[src/rtl/jk_reg_bank_pkg.sv]
// Shared mode encoding and JK next-state helper for the jk_reg_bank family.
package jk_pkg;

  typedef logic [1:0] jk_mode_t;

  localparam jk_mode_t JK_MODE_JK   = 2'b00;
  localparam jk_mode_t JK_MODE_D    = 2'b01;
  localparam jk_mode_t JK_MODE_T    = 2'b10;
  localparam jk_mode_t JK_MODE_HOLD = 2'b11;

  // Classic JK characteristic: hold, reset, set, toggle.
  function automatic logic jk_next(input logic q, input logic j, input logic k);
    return (j & ~q) | (~k & q);
  endfunction

endpackage

[src/rtl/jk_reg_bank_cell.sv]
// Purely combinational next-state function of one JK cell (no storage here).
module jk_cell
  import jk_pkg::*;
(
  input  logic     i_q,
  input  logic     i_j,
  input  logic     i_k,
  input  jk_mode_t i_mode,
  input  logic     i_en,
  output logic     o_q_next
);

  always_comb begin
    o_q_next = i_q;
    if (i_en) begin
      case (i_mode)
        JK_MODE_JK: o_q_next = jk_next(i_q, i_j, i_k);
        JK_MODE_D:  o_q_next = i_j;
        JK_MODE_T:  o_q_next = i_q ^ i_j;
        default:    o_q_next = i_q;
      endcase
    end
  end

endmodule

[src/rtl/jk_reg_bank.sv]
// WIDTH-bit bank of JK cells with enable, JK/D/T/hold mode, parallel load and
// synchronous active-low clear. JK_TOGGLE_CNT_EN adds chg / tgl_cnt outputs.
module jk_reg_bank
  import jk_pkg::*;
#(
  parameter int               WIDTH     = 8,
  parameter logic [WIDTH-1:0] RESET_VAL = {WIDTH{1'b0}}
`ifdef JK_TOGGLE_CNT_EN
  ,
  parameter int               CNT_W     = 8
`endif
) (
  input  logic             clk,
  input  logic             clear_n,
  input  logic             en,
  input  jk_mode_t         mode,
  input  logic             load,
  input  logic [WIDTH-1:0] load_val,
  input  logic [WIDTH-1:0] j,
  input  logic [WIDTH-1:0] k,
  output logic [WIDTH-1:0] q,
  output logic [WIDTH-1:0] qbar
`ifdef JK_TOGGLE_CNT_EN
  ,
  output logic [WIDTH-1:0] chg,
  output logic [CNT_W-1:0] tgl_cnt
`endif
);

  logic [WIDTH-1:0] r_q;
  logic [WIDTH-1:0] w_cell_next;
  logic [WIDTH-1:0] w_q_next;

  for (genvar gi = 0; gi < WIDTH; gi++) begin : g_cell
    jk_cell u_cell (
      .i_q      (r_q[gi]),
      .i_j      (j[gi]),
      .i_k      (k[gi]),
      .i_mode   (mode),
      .i_en     (en),
      .o_q_next (w_cell_next[gi])
    );
  end

  // Load beats the cell update; clear beats both and is handled in the flop.
  assign w_q_next = load ? load_val : w_cell_next;

  always_ff @(posedge clk) begin
    if (!clear_n) begin
      r_q <= RESET_VAL;
    end else begin
      r_q <= w_q_next;
    end
  end

  assign q    = r_q;
  assign qbar = ~r_q;

`ifdef JK_TOGGLE_CNT_EN
  logic [WIDTH-1:0] r_chg;
  logic [CNT_W-1:0] r_tgl_cnt;
  logic [WIDTH-1:0] w_diff;

  assign w_diff = r_q ^ w_q_next;

  // Reset edges neither pulse chg nor count, even if q moves to RESET_VAL.
  always_ff @(posedge clk) begin
    if (!clear_n) begin
      r_chg     <= '0;
      r_tgl_cnt <= '0;
    end else begin
      r_chg <= w_diff;
      if ((|w_diff) && (r_tgl_cnt != {CNT_W{1'b1}})) begin
        r_tgl_cnt <= r_tgl_cnt + 1'b1;
      end
    end
  end

  assign chg     = r_chg;
  assign tgl_cnt = r_tgl_cnt;
`endif

endmodule

[config.mk]
export PLATFORM = ihp-sg13g2
export DESIGN_NAME = jk_reg_bank
export DESIGN_NICKNAME = d
export VERILOG_FILES = /design/src/rtl/jk_reg_bank_pkg.sv /design/src/rtl/jk_reg_bank_cell.sv /design/src/rtl/jk_reg_bank.sv
export SDC_FILE = /design/constraint.sdc
export NUM_CORES = 1
export LEC_CHECK = 0
export BUFFER_PORTS_ARGS = -buffer_cell sg13g2_buf_2
export CORE_AREA = 25 25 88 91
export CTS_BUF_LIST = sg13g2_buf_16
export CTS_CLUSTER_SIZE = 4
export DETAILED_ROUTE_END_ITERATION = 10
export DIE_AREA = 0 0 113 116
export PLACE_DENSITY = 0.72
export SKIP_CTS_REPAIR_TIMING = 1
export SLEW_MARGIN = 25
export SYNTH_ARGS = -nofsm -noshare
export SYNTH_HDL_FRONTEND = slang
export SYNTH_SLANG_ARGS = --single-unit
[constraint.sdc]
create_clock -name clk -period 1.05 [get_ports clk]
set_input_delay 0.21 -clock clk [delete_from_list [all_inputs] [get_ports clk]]
set_output_delay 0.21 -clock clk [all_outputs]
set_load 0.02 [all_outputs]
### Word level (Yosys, flattened, before mapping)

Cells that the tools add are included.
Widths: inputs -> output; s select.

| word-level totals | value |
|---|---|
| register bits | 8 |
| input port bits | 30 |
| output and inout port bits | 16 |
| word-level logic and storage cells | 73 |

| operators by class | value |
|---|---|
| eq/ne operators | 2 |
| muxes and demuxes | 17 |
| bitwise gates (word level) | 49 |
| reduce and logical (&&, ||, !) cells | 4 |

Operators by type and width:

| operator | count |
|---|---|
| $pmux 1 s3 | 8 |
| $and 1x1->1 | 16 |
| $not 1->1 | 16 |
| $mux 1 | 8 |
| $mux 8 | 1 |
| $not 8->8 | 1 |
| $or 1x1->1 | 8 |
| $xor 1x1->1 | 8 |
| $reduce_bool 4->1 | 1 |
| $eq 2x1->1 const B | 1 |
| $eq 2x2->1 const B | 1 |
| $logic_not 2->1 | 1 |
| $reduce_and 2->1 | 1 |
| $reduce_bool 2->1 | 1 |

### Depth between registers and ports, before layout

Gate-level depths: netlist (run 1).

| logic depth | value |
|---|---|
| depth in word-level cells | 6 |
| depth in mapped cells | 5 |
| mapped depth without buffers | 4 |

### Modules after synthesis

Synthesis (run 1) repeated with hierarchy kept, for this count alone.

| unflattened totals | value |
|---|---|
| cell total of the unflattened synthesis | 114 |
| area total of the unflattened synthesis | 1504.1 µm² |

Modules (own cells, without submodules):

| module | instances | cells an instance | area each (µm²) | sequential area each (µm²) |
|---|---|---|---|---|
| jk_cell | 8 | 10 | 99.8 | 0.0 |
| jk_reg_bank | 1 | 34 | 705.8 | 391.9 |

### Worst setup path after synthesis (run 1)

OpenSTA, ideal clock, no wires.

| timing | value |
|---|---|
| path type | input -> register |
| start point | input port mode[0] |
| end point | register r_q[0] (netlist: q[0]) |
| setup time | 0.125 ns |
| data arrival time | 0.633 ns |
| required time | 0.925 ns |
| setup slack | 0.292 ns |
| stages | 5 |
| path buffers | 1 |
| path through | buf_8 > nand2_2 > nand2_2 > a221oi_1 > a21oi_1 |

| between the ends | value |
|---|---|
| cells in the longest elaborated chain, start to end | 4 |
| elaborated cells between the ends (all ways) | 8 |
| those cells by class | eq/ne: 2; mux: 3; reduce/logical: 3 |

Ends and longest elaborated chain:

| what | RTL line | text |
|---|---|---|
| from (decl) | jk_reg_bank.sv:16 | `input jk_mode_t mode,` |
| $eq 2x2->1 (tied with other cells) | jk_reg_bank_cell.sv:16 | `case (i_mode)` |
| $pmux 1 s3 | jk_reg_bank_cell.sv:16 |  |
| $mux 1 | jk_reg_bank_cell.sv:15 | `if (i_en) begin` |
| $mux 8 | jk_reg_bank.sv:46 | `assign w_q_next = load ? load_val : w_cell_next;` |
| to (signal assigned) | jk_reg_bank.sv:52 | `r_q <= w_q_next;` |
| to (decl) | jk_reg_bank.sv:30 | `logic [WIDTH-1:0] r_q;` |

Several ways; a longest one is shown, not always the timed one. The select of a mux whose other input is x is not followed.
A chain may end at the register's enable or synchronous reset.

### Final worst setup path (run 1)

| timing | value |
|---|---|
| start point | input port mode[0] |
| end point | register r_q[6] (netlist: q[6]) |

The elaborated chain is that of the path after synthesis.

==> impl_results.md, run 1 <==
* CP startpoint kind: input pin
* Nets at 189
* Reg area at 391.9 um^2
* H-Tree Depth at 1
* CTS Root Cell: buf_16
* Worst hold endpoint: q[5]
* Number of placement rows at 17
* RSZ-0062 raised after global routing: no
* Total power at 0.001202 W
* Synth Area per Inst at 12.68 um^2
* Relative slew slack at 0.9289
* HP Class: in -> reg
* CTS Sinks at 8
* Initial antenna violation count at 0
* Starting density of the core at 0.3416
* Largest net degree at the start of global routing at 9
* Core area at 0.004010 mm^2
* Drt wl/cell at 24.86 um
* Net Switching at 0.0002442 W
* Power Density at 643.2 mW/mm^2
* # Taps at 0
* Critical path required time at 1040 ps
* Post-synthesis sequential area ratio at 0.2861
* Reg2Reg Launch Point: q[6]
* Slew @ Worst Pin at 178.3 ps
* Clock Power Share at 0.437
* Final WL at 3903 um
* Crit path cell chain: buf_2 > buf_1 > or2_1 > o21ai_1 > a221oi_1 > a21oi_1
* Global-route wire length before repair at 5954 um
* Crit Path Class: in -> reg
* CTS max path bufs at 2
* Internal power at 0.0009578 W
* Run status: completed
* Clock buffer count from CTS at 3
* Sequential power share at 0.380
* Chip width at 113 um
* Drc violations at 0
* Ant. Diodes at 0
* CP top delay family: compound AO/OA/AOI/OAI gates
* Gr usage total at 0.04211
* Max Transition Viols Final at 0
* Worst-case reg-to-reg path depth at 4
* Post-synth top area share at 0.2861
* Vias in the first global route at 843
* Post-route insts no fill at 157
* Leakage dissipation at 143.5 nW
* Cell variety after synth at 20
* Slowest cell on crit path: buf_1
* Worst reg2reg endpoint: q[6]
* Max incr delay on CP at 150 ps
* Worst Hold Path Cells at 3
* Worst-path clk slew at 20 ps
* CTS tree: done
* Area of the multi-input gates at 774.7 um^2
* WP buf/inv at 2
* Vias per cell at 5.287
* Worst Path Arrival at 820 ps
* Max FO, Critical Path at 8
* Tcrit/Tclk final at 0.7840
* Worst VDD drop at 0.003651 V
* Filler cells at 259
* Die ar. at 0.01311 mm^2
* Max-fanout violation count at 0
* Routability Congestion at 0.5377
* MaxCap Viol Count at 0
* DP Area at 0.001733 mm^2
* Detailed-placement wirelength estimate at 3312 um
* Max Fclk at 1.215 GHz
* Via count at 830
* Layout area overhead at 36.42%
* Placed Cells at 154
* Max FFs per register at 8
* Syn Std Cell Area at 0.001370 mm^2
* Clock skew at 0 ps
* Post-synth top area cell: dfrbpq_1
* Levels on crit path at 6
* Fin. Hold Viols at 0
* Design area at 0.001869 mm^2
* Worst reg2reg setup slack at 360 ps
* Skew-Pair Late Insertion Delay at 120 ps
* Register bit count reported by yosys at 8
* Initial DRT Pass Iterations at 4
* Setup violations, final at 0
* GRT overflow at 0
* Fraction of layout cells with a size suffix above 1 at 0.3248
* Final Critical Period at 823.2 ps
* Synth top area cells: dfrbpq_1 29%, a21oi_1 11%, nor2b_1 9.9%, a221oi_1 8.5%, a21o_1 6.5%
* I/O pins at 46
* Die Y at 116 um
* Yosys warning count at 1
* Sw Share at 0.2031
* Combinational power share at 0.183
* Port Buffer Count at 45
* First DRT Iteration DRCs at 44
* CP endpoint kind: register
* Post-route ant nets at 0
* Hold Startpoint: load_val[5]
* TNS Setup at 0 ps
* Post-Synthesis Cells at 108
-- power by group through the flow --
stage	logic, W	clock network (W)	registers (W)
5_1_grt	0.000244	0.000547	0.000461
4_1_cts	0.000223	0.000530	0.000458
6_report	0.000220	0.000525	0.000457
2_1_floorplan	0.000141	0	0.000454
3_3_place_gp	0.000217	0	0.000458
3_5_place_dp	0.000221	0	0.000460
-- synth_stat cells --
library cell   n
a21oi_1       16
nor2b_1       15
inv_1          9
o21ai_1        9
a221oi_1       8
buf_1          8
dfrbpq_1       8
a21o_1         7
nand2b_1       7
nand3_1        7
buf_8          3
buf_2          2
nand2_2        2
and2_1         1
nand2_1        1
nor2_1         1
nor2b_2        1
or2_1          1
or3_1          1
tiehi          1
-- cell families (layout without fill, tap and decap cells) --
| kind of cell | after synthesis | count (layout) | synth area share |
|---|---|---|---|
| AO/OA/AOI/OAI | 40 | 40 | 0.3152 |
| buffers and inverters | 22 | 64 | 0.1430 |
| flip-flops | 8 | 8 | 0.2861 |
| other | 1 | 8 | 0.005298 |
| AND/OR/NAND/NOR | 37 | 37 | 0.2503 |
-- per-stage QoR --
| stage | util | hold WS [ps] | setup WS (ps) |
|---|---|---|---|
| after floorplan | - | 297.1 | 292.2 |
| after global placement | 0.4321 | 387.0 | 139.4 |
| final | 0.4661 | 291.4 | 226.8 |
| after global routing | 0.4661 | 296.3 | 101.6 |
| after detailed placement | 0.4321 | 411.4 | 102.1 |
| after CTS | 0.4661 | 286.6 | 226.9 |
-- tightest hold or removal path, cell delays in order --
cell and delay, ps:
buf_2 60, o21ai_1 80, a21oi_1 30
-- area by class of cell --
class / count / share of cell area
multi-input combinational: 77 / 0.4146
timing repair buffer: 52 / 0.2456
tie: 8 / 0.03107
inverter: 9 / 0.02621
clock buffer: 3 / 0.07282
sequential: 8 / 0.2097
-- layout by cell type, fill, tap and decap left out --
master     n
or3_1      1
nand2_2    2
nand3_1    7
nor2_1     1
buf_16     3
nor2b_1   15
nor2b_2    1
buf_1      7
a221oi_1   8
a21o_1     7
o21ai_1    9
nand2b_1   7
buf_2     45
a21oi_1   16
inv_1      9
and2_1     1
dfrbpq_1   8
tiehi      8
nand2_1    1
or2_1      1
-- worst max-delay path by stage --
stage / endpoint / slack (ps) / start
floorplan: q[0] / 290 / mode[0]
finish: q[6] / 230 / mode[0]
global route: q[6] / 100 / mode[0]
CTS: q[6] / 230 / mode[0]
global placement: q[2] / 140 / mode[1]
detailed placement: q[6] / 100 / mode[0]
-- per-layer routing --
metal	up-vias	routed length, um	GRT usage
Metal4	0	37	0
Metal1	466	-	-
Metal5	-	0	0
Metal3	14	1639	0.06243
Metal2	350	2226	0.1108
Note: power is estimated with default switching activity, not from simulation.
==> run 2, diff against run 1 <==
==> constraint.sdc (replaced) <==
create_clock -name clk -period 0.85 [get_ports clk]
set_input_delay 0.17 -clock clk [delete_from_list [all_inputs] [get_ports clk]]
set_output_delay 0.17 -clock clk [all_outputs]
set_load 0.02 [all_outputs]
==> impl_results.md, run 2 (synthesized netlist as in run 1, its figures left out) <==
* Run status: completed
* Drt wl/cell at 25.84 um
* HP Class: in -> reg
* Leakage dissipation at 140.7 nW
* Final WL at 4082 um
* Max Fclk at 1.325 GHz
* Via count at 871
* Max FFs per register at 8
* Vias in the first global route at 904
* Most frequent cells in the layout: 47 x buf_2, 16 x a21oi_1, 15 x nor2b_1
* CP startpoint kind: input pin
* First DRT Iteration DRCs at 55
* Worst Path Arrival at 750 ps
* H-Tree Depth at 1
* Metal4 Wirelength at 131 um
* Skew-Pair Late Insertion Delay at 120 ps
* Relative slew slack at 0.9318
* Sw Share at 0.2060
* Most common cell after layout, fill and taps aside: buf_2
* CTS tree: done
* Initial DRT Pass Iterations at 4
* Final Critical Period at 754.9 ps
* CTS Sinks at 8
* Filler cells at 264
* Chip width at 113 um
* WL Metal2 at 2271 um
* WHS at 248.5 ps
* Internal power at 0.001189 W
* Max Transition Viols Final at 0
* # Taps at 0
* Nets at 190
* Clock buffer count from CTS at 3
* Initial antenna violation count at 0
* Number of placement rows at 17
* Critical path required time at 840 ps
* Place WS at -8.503 ps
* Tcrit/Tclk final at 0.8881
* MaxCap Viol Count at 0
* Ant. Diodes at 0
* Post-route ant nets at 0
* Slew @ Worst Pin at 170.9 ps
* Final worst slack at 95.09 ps
* Net Switching at 0.0003086 W
* Clock Power Share at 0.435
* Design area at 0.001896 mm^2
* Vias per cell at 5.513
* RSZ-0062 raised after global routing: no
* Die ar. at 0.01311 mm^2
* DR WL Metal3 at 1680 um
* Max FO, Critical Path at 4
* Setup violations, final at 0
* Crit Path Class: in -> reg
* Power Density at 789.8 mW/mm^2
* Port Buffer Count at 45
* Core area at 0.004010 mm^2
* Fin. Hold Viols at 0
* Max-fanout violation count at 0
* CTS max path bufs at 2
* Combinational power share at 0.189
* Drc violations at 0
* CP endpoint kind: register
* Routability Congestion at 0.5320
* Layout area overhead at 38.41%
* Starting density of the core at 0.3416
* Clock skew at 0 ps
* Detailed-placement wirelength estimate at 3363 um
* Gr usage total at 0.04290
* GRT overflow at 0
* DP Area at 0.001760 mm^2
* Global-route wire length before repair at 6156 um
* Die Y at 116 um
* CTS Root Cell: buf_16
* Fraction of layout cells with a size suffix above 1 at 0.3418
* Worst-path clk slew at 20 ps
* Largest net degree at the start of global routing at 9
* I/O pins at 46
* Worst VDD drop at 0.005024 V
* Sequential power share at 0.377
run 2: changes by cell type in the layout (fill, tap and decap cells not counted), sizes merged:
| cell | change |
|---|---|
| buf | +1 |
run 2: worst max-delay path, cell delays in order:
cell and delay [ps]:
buf_2 90, buf_1 130, nand2b_1 100, a21o_1 110
nand3_1 80, a21oi_1 70
run 2: power by group through the flow:
stage / clock network, W / registers, W / logic (W)
floorplan: 0 / 0.000561 / 0.000174
global placement: 0 / 0.000566 / 0.000274
finish: 0.000651 / 0.000564 / 0.000283
CTS: 0.000655 / 0.000565 / 0.000284
detailed placement: 0 / 0.000567 / 0.000281
global route: 0.000673 / 0.000569 / 0.000311
run 2: area by class of cell:
cell class,instances,area [um^2],share of cell area
Timing Repair Buffer,53,486.3,0.2565
Sequential cell,8,391.9,0.2067
Clock buffer,3,136.1,0.07177
Multi-Input combinational cell,77,774.7,0.4086
Tie cell,8,58.06,0.03062
Inverter,9,48.99,0.02584
run 2: through the flow:
step / cells / total power, W / util / setup TNS [ps]
6_report: 158 / 0.001498 / 0.4729 / 0
5_1_grt: 158 / 0.001553 / 0.4729 / 0
4_1_cts: 158 / 0.001504 / 0.4729 / 0
3_5_place_dp: 155 / 0.0008484 / 0.4389 / -21.58
3_3_place_gp: 155 / 0.0008405 / 0.4389 / 0
2_1_floorplan: 115 / 0.0007348 / - / 0
run 2: path summary, 6_finish.rpt:
path,startpoint,end,slack [ps],depth (start not counted)
worst max-delay path,mode[1],q[7],100,6
worst min-delay path,load_val[5],q[5],250,3
worst max register to register,q[6],q[6],170,4
worst min register to register,q[6],q[6],410,3
run 2: routing by layer:
metal / GRT usage / vias to the layer above / part of all wire
Metal1: - / 467 / -
Metal2: 0.1160 / 373 / 0.56
Metal3: 0.06103 / 31 / 0.41
Metal4: 0 / 0 / 0.032
Metal5: 0 / - / 0
==> run 3, diff against run 2 <==
--- a/config.mk
+++ b/config.mk
@@ -12,6 +12,7 @@
 export DETAILED_ROUTE_END_ITERATION = 10
 export DIE_AREA = 0 0 113 116
 export PLACE_DENSITY = 0.72
+export RECOVER_POWER = 50
 export SKIP_CTS_REPAIR_TIMING = 1
 export SLEW_MARGIN = 25
 export SYNTH_ARGS = -nofsm -noshare
==> constraint.sdc (replaced) <==
create_clock -name clk -period 0.8 [get_ports clk]
set_input_delay 0.16 -clock clk [delete_from_list [all_inputs] [get_ports clk]]
set_output_delay 0.16 -clock clk [all_outputs]
set_load 0.02 [all_outputs]
==> impl_results.md, run 3 (synthesized netlist as in run 1, its figures left out) <==
* Clock buffer count from CTS at 3
* RSZ-0062 raised after global routing: no
* Global-route wire length before repair at 6112 um
* Post-route ant nets at 0
* Fin. Hold Viols at 0
* Slew @ Worst Pin at 188.6 ps
* Ant. Diodes at 0
* Chip width at 113 um
* MaxCap Viol Count at 0
* CP endpoint kind: register
* Die Y at 116 um
* Nets at 191
* Worst Path Arrival at 720 ps
* Final worst slack at 72.64 ps
* Drc violations at 0
* CTS Root Cell: buf_16
* CTS tree: done
* Drt wl/cell at 25.46 um
* Max FO, Critical Path at 8
* Initial antenna violation count at 0
* Port Buffer Count at 45
* H-Tree Depth at 1
* Post-route insts no fill at 159
* Filler cells at 268
* Leakage dissipation at 141.0 nW
* Vias in the first global route at 925
* CTS max path bufs at 2
* Max Fclk at 1.375 GHz
* Power Density at 840.0 mW/mm^2
* Final Critical Period at 727.4 ps
* Largest net degree at the start of global routing at 9
* Die ar. at 0.01311 mm^2
* Relative slew slack at 0.9248
* Critical path required time at 790 ps
* Vias per cell at 5.396
* Initial DRT Pass Iterations at 4
* Core area at 0.004010 mm^2
* Worst VDD drop at 0.01485 V
* CP startpoint kind: input pin
* Worst-path clk slew at 20 ps
* Tcrit/Tclk final at 0.9092
* Routability Congestion at 0.5321
* Place WS at -53.17 ps
* Total power at 0.001588 W
* Skew-Pair Late Insertion Delay at 120 ps
* Crit Path Class: in -> reg
* Max FFs per register at 8
* Placed Cells at 156
* I/O pins at 46
* Final WL at 4048 um
* Most common cell after layout, fill and taps aside: buf_2
* Layout area overhead at 38.01%
* First DRT Iteration DRCs at 61
* Most frequent cells in the layout: 36 x buf_2, 16 x a21oi_1, 16 x buf_1
* Detailed-placement wirelength estimate at 3303 um
* Number of placement rows at 17
* Run status: completed
* HP Class: in -> reg
* Clock skew at 0 ps
* CTS Sinks at 8
* # Taps at 0
* Setup violations, final at 0
* Starting density of the core at 0.3416
* Max-fanout violation count at 0
* Max Transition Viols Final at 0
* Fraction of layout cells with a size suffix above 1 at 0.2767
* Via count at 858
* GRT overflow at 0
* Gr usage total at 0.04344
run 3: final timing paths:
| path | start | endpoint | slack, ps | cells after the start |
|---|---|---|---|---|
| max reg2reg | q[6] | q[6] | 110 | 4 |
| min | load_val[5] | q[5] | 240 | 3 |
| min reg2reg | q[6] | q[6] | 420 | 3 |
| max | mode[0] | q[6] | 70 | 6 |
run 3: per-stage QoR:
stage	cell area (um^2)	util	hold slack [ps]	setup TNS, ps
finish	1891	0.4715	240.2	0
CTS	1911	0.4765	236.0	0
detailed placement	1774	0.4425	364.8	-134.9
global placement	1774	0.4425	360.2	-40.75
global route	1891	0.4715	242.2	0
floorplan	1421	-	247.1	0
run 3: area by class of cell:
cell class | count | area (um^2) | area share
clock buffers | 3 | 136.1 | 0.07198
flip-flops and latches | 8 | 391.9 | 0.2073
inverters | 9 | 48.99 | 0.02591
tie cells | 8 | 58.06 | 0.03071
repair buffers | 54 | 480.8 | 0.2543
multi-input cells | 77 | 774.7 | 0.4098
run 3: worst max-delay path, cell delays in order:
cell and delay [ps]:
buf_2 80, buf_2 120, or2_1 90, o21ai_1 50, a221oi_1 130, a21oi_1 90
run 3: where the power goes:
part	switching (W)	internal [W]
registers	0.0000220	0.000578
clock network	0.000150	0.000545
logic	0.000159	0.000135
run 3: per-layer routing:
layer	share of wire	GRT usage	wire, um
Metal2	0.55	0.1157	2244
Metal4	0.016	0	64
Metal3	0.43	0.06327	1739
Metal5	0	0	0
